### src/rtl/portb_change_detect.sv
// PORTB input-side reader: synchronises the raw pins, detects RB0/INT edges
// and RB7:RB4 interrupt-on-change mismatches, and holds INTF/RBIF until the
// core clears them through INTCON writes.
module portb_change_detect #(
    parameter int SYNC_STAGES = 2,
    parameter int WARMUP      = 3
) (
    input  logic       clk,
    input  logic       rst,
    input  logic [7:0] physical_in,
    input  logic [7:0] tris,
    input  logic       port_rd_en,
    input  logic       intedg,
    input  logic [1:0] flag_in,
    input  logic       flag_wr_en,
    output logic [7:0] pin_sync,
    output logic       intf,
    output logic       rbif
);

    logic [7:0] sync_q [SYNC_STAGES];
    logic [2:0] warm_cnt;
    logic       prev0;
    logic [3:0] chg_latch;
    logic       warming;
    logic       set_int;
    logic       set_rb;

    // RB3:RB1 direction bits have no role on the input/interrupt side.
    logic       unused_tris;
    assign unused_tris = ^tris[3:1];

    assign pin_sync = sync_q[SYNC_STAGES-1];

    // Multi-flop synchroniser per pin; reset discards any edge in flight.
    always_ff @(posedge clk) begin
        if (rst) begin
            for (int i = 0; i < SYNC_STAGES; i++) begin
                sync_q[i] <= 8'h00;
            end
        end else begin
            sync_q[0] <= physical_in;
            for (int i = 1; i < SYNC_STAGES; i++) begin
                sync_q[i] <= sync_q[i-1];
            end
        end
    end

    // Warm-up countdown; detection stays disabled until it reaches zero.
    always_ff @(posedge clk) begin
        if (rst) begin
            warm_cnt <= 3'(WARMUP);
        end else if (warm_cnt != 3'd0) begin
            warm_cnt <= warm_cnt - 3'd1;
        end
    end

    // Edge/mismatch detection from the synchronised pins and the stored history.
    always_comb begin
        warming = (warm_cnt != 3'd0);
        set_int = 1'b0;
        if (!warming && tris[0]) begin
            if (intedg) begin
                set_int = !prev0 && pin_sync[0];
            end else begin
                set_int = prev0 && !pin_sync[0];
            end
        end
        set_rb = !warming && (|(tris[7:4] & (pin_sync[7:4] ^ chg_latch)));
    end

    // RB0 history and the RB7:RB4 change latch; warm-up tracks the pins so
    // levels present at reset release never look like a change.
    always_ff @(posedge clk) begin
        if (rst) begin
            prev0     <= 1'b0;
            chg_latch <= 4'h0;
        end else begin
            prev0 <= pin_sync[0];
            if (warming || port_rd_en) begin
                chg_latch <= pin_sync[7:4];
            end
        end
    end

    // Sticky flags: hardware set beats a simultaneous software write.
    always_ff @(posedge clk) begin
        if (rst) begin
            intf <= 1'b0;
            rbif <= 1'b0;
        end else begin
            if (set_int) begin
                intf <= 1'b1;
            end else if (flag_wr_en) begin
                intf <= flag_in[0];
            end
            if (set_rb) begin
                rbif <= 1'b1;
            end else if (flag_wr_en) begin
                rbif <= flag_in[1];
            end
        end
    end

endmodule

### config.mk
export PLATFORM = ihp-sg13g2
export DESIGN_NAME = portb_change_detect
export DESIGN_NICKNAME = d
export VERILOG_FILES = /design/src/rtl/portb_change_detect.sv
export SDC_FILE = /design/constraint.sdc
export NUM_CORES = 1
export LEC_CHECK = 0
export BUFFER_PORTS_ARGS = -buffer_cell sg13g2_buf_2
export CAP_MARGIN = 20
export CORE_AREA = 18 18 85 88
export CTS_CLUSTER_SIZE = 5
export DETAILED_ROUTE_END_ITERATION = 7
export DIE_AREA = 0 0 103 106
export MAX_ROUTING_LAYER = Metal4
export PLACE_DENSITY = 0.73
export SYNTH_ARGS = -nofsm -noshare
export SYNTH_HDL_FRONTEND = slang
export SYNTH_SLANG_ARGS = --single-unit
### constraint.sdc
create_clock -name clk -period 1.6 [get_ports clk]
set_clock_uncertainty 0.15 [all_clocks]
set_input_delay 0.08 -clock clk [delete_from_list [all_inputs] [get_ports clk]]
set_output_delay 0.08 -clock clk [all_outputs]
set_load 0.02 [all_outputs]
==> impl_results.md <==
* Worst Hold Endpoint: rbif
* Hold Path Depth at 4
* Crit path max fanout at 4
* Starting density of the core at between 40% and 50%
* Max-cap violations at 0
* Clock sinks at 26
* Die width at slightly above 100 um
* Detailed Place HPWL at approximately 2200 um
* WS Path Type: flop to flop
* HP Start: flag_in[1]
* Vias in the first global route at 813
* R2r setup slk at ~0.38 ns
* GR Overflow Total at 0
* RSZ-0062 raised after global routing: no
* Share of layout cells above drive strength 1 at approximately 22%
* Fin crit period at about 1.2 ns
* WL per Instance at roughly 18 um
* H-tree depth at 2
* Startpoint Class: flop
* Least-Margin Pin Slew at ~0.16 ns
* Antenna Cells at 0
* Drt drc at 0
* Pleak at 0.1371 uW
* Tapcells inserted at 0
* Worst hold path type: input pin to flop
* # nets final at around 190
* GPL Wtd Cong at 0.6590
* Fin. Hold Viols at 0
* Root Buffer: buf_2
* Max-fanout violation count at 0
* First-pass GRT wire length at approximately 4700 um
* Syn Std Cell Area at around 1900 um2
* Worst-path clk slew at approximately 0.070 ns
* R2R depth at 5
* Drt initial violations at 21
* Fmax at 820.6 MHz
* Setup slack at placement at 0.6544 ns
* Data required, critical path at between 1.5 and 2 ns
* Setup violations, final at 0
* R2r startpoint: sync_q[0][8]
* Initial antenna violation count at 0
* Min setup slack post-route at 0.3814 ns
* DRT Wirelength at roughly 2800 um
* Num ports at 33
* Final antenna-violating net count at 0
* Drt pass-1 iters at 3
* Largest net degree at the start of global routing at 9
* Die area at 10,920 um2
* Row count at 18
* Setup_tns at 0 ns
* Ys Warns at 1
* Later-pin clock latency in the skew report at roughly 0.2 ns
* Total core area at 4540 um2
* Num CTS Buffers at 5
* Rel. slew slack at about 94%
* Post-synth cell types at 17
* Peak supply drop at roughly 4.9 mV
* CTS tree: built
* Final period utilization at 76.16%
* #FFs+latches synth at 26
* Pwr dens at roughly 470 nW/um2
* Total power at ~1200 uW
* Register area share after synthesis at 66.99%
* Worst path arrival time at roughly 1.2 ns
* PortBufs at 29
* Synthesized area per cell at 19.81 um2
* Vias per Instance at 4.333
* CTS max path bufs at 2
* Setup Fix Bufs, Post-CTS at 0
* Gate count of the mapped netlist at between 90 and 100
* Status: completed
* Max Slew Vio Count at 0
* Overall Global Routing Usage at under 10%
* Syn-to-layout area delta at 34.45%
* Vias post-DR at about 700
* R2r endpoint: intf
* Critical Path Sink Type: flop
* Die height at roughly 110 um
cell usage in the layout (no fill, tap or decap):
cell / n
a21o_1: 1
nor3_2: 1
nand3b_1: 1
a22oi_1: 3
inv_1: 4
dlygate4sd3_1: 13
nand2_1: 11
buf_1: 3
xor2_1: 4
dfrbpq_1: 26
buf_2: 34
nor3_1: 1
nor2_1: 2
tiehi: 26
nor2b_2: 1
a21oi_1: 6
o21ai_1: 4
nor2b_1: 18
nand2b_1: 3
cells by family (layout without fill, tap and decap cells):
logic type	count (synthesis)	in the layout	synth area share (%)
buffers and inverters	13	54	4.771
XOR/XNOR	4	4	3.054
flip-flops	26	26	66.99
other	1	26	0.3817
AND/OR/NAND/NOR	38	38	17.65
AO/OA/AOI/OAI	14	14	7.151
cell usage after synthesis:
cell type   n  area (um2)
nor2b_1    18       163.3
nor2b_2     1       12.70
nand3b_1    1       12.70
buf_1      11       79.83
a22oi_1     3       32.55
xor2_1      4       58.06
o21ai_1     4       36.29
a21oi_1     6       54.43
nor3_1      1       9.072
dfrbpq_1   26        1274
nand2_1    11       79.83
tiehi       1       7.258
nand2b_1    3       27.22
nor2_1      2       14.52
a21o_1      1       12.70
inv_1       2       10.89
nor3_2      1       16.33
layer usage:
| layer | up-vias | track usage [%] | wire length (um) |
|---|---|---|---|
| Metal5 | - | - | 0 |
| Metal1 | 424 | - | - |
| Metal2 | 274 | 11.48 | 1767 |
| Metal3 | 4 | 6.034 | 1076 |
| Metal4 | 0 | 0 | 4 |
sequential cells by signal, indices dropped and copies added, names as in the netlist:
register	count
sync_q	16
rbif	1
intf	1
warm_cnt	3
chg_latch	4
prev0	1
cell type report:
type                    count  area [um2]
clock buffers               5       45.36
clock inverters             2       10.89
fillers                   255        1983
inverters                   2       10.89
multi-input cells          56       529.8
flip-flops and latches     26        1274
tie cells                  26       188.7
repair buffers             45       497.1
timing repair:
action / CTS / global route
hold buffers: 13 / 0
endpoints found under the hold margin: 17 / 0
resized for setup: 0 / 0
through the flow:
| stage | hold WS, ns | util [%] | instance area, um2 | instances |
|---|---|---|---|---|
| global route | 0.01653 | 56.31 | 2556 | 162 |
| CTS | 0.01198 | 56.31 | 2556 | 162 |
| global placement | 0.08308 | 50.40 | 2288 | 142 |
| floorplan | 0.02013 | - | 2083 | 121 |
| detailed placement | 0.08405 | 50.40 | 2288 | 142 |
| finish | 0.01653 | 56.31 | 2556 | 162 |
worst max-delay path, stage by stage, from the launching register on:
cell	delay, ns
dfrbpq_1	0.22
nor2b_1	0.12
a22oi_1	0.07
nand3b_1	0.11
a21oi_1	0.07
dlygate4sd3_1	0.37
worst max-delay path by stage:
| stage | startpoint | end | cells after the start |
|---|---|---|---|
| floorplan | warm_cnt[2] | chg_latch[0] | 4 |
| global route | sync_q[0][8] | intf | 5 |
| finish | sync_q[0][8] | intf | 5 |
| CTS | sync_q[0][8] | intf | 5 |
| global placement | warm_cnt[2] | chg_latch[1] | 4 |
| detailed placement | warm_cnt[2] | chg_latch[3] | 4 |
report_power, final:
part / switching [uW] / internal (uW)
combinational: 37.9 / 54.0
clock: 125 / 66.5
sequential: 8.82 / 898
(Power assumes the default switching activity.)
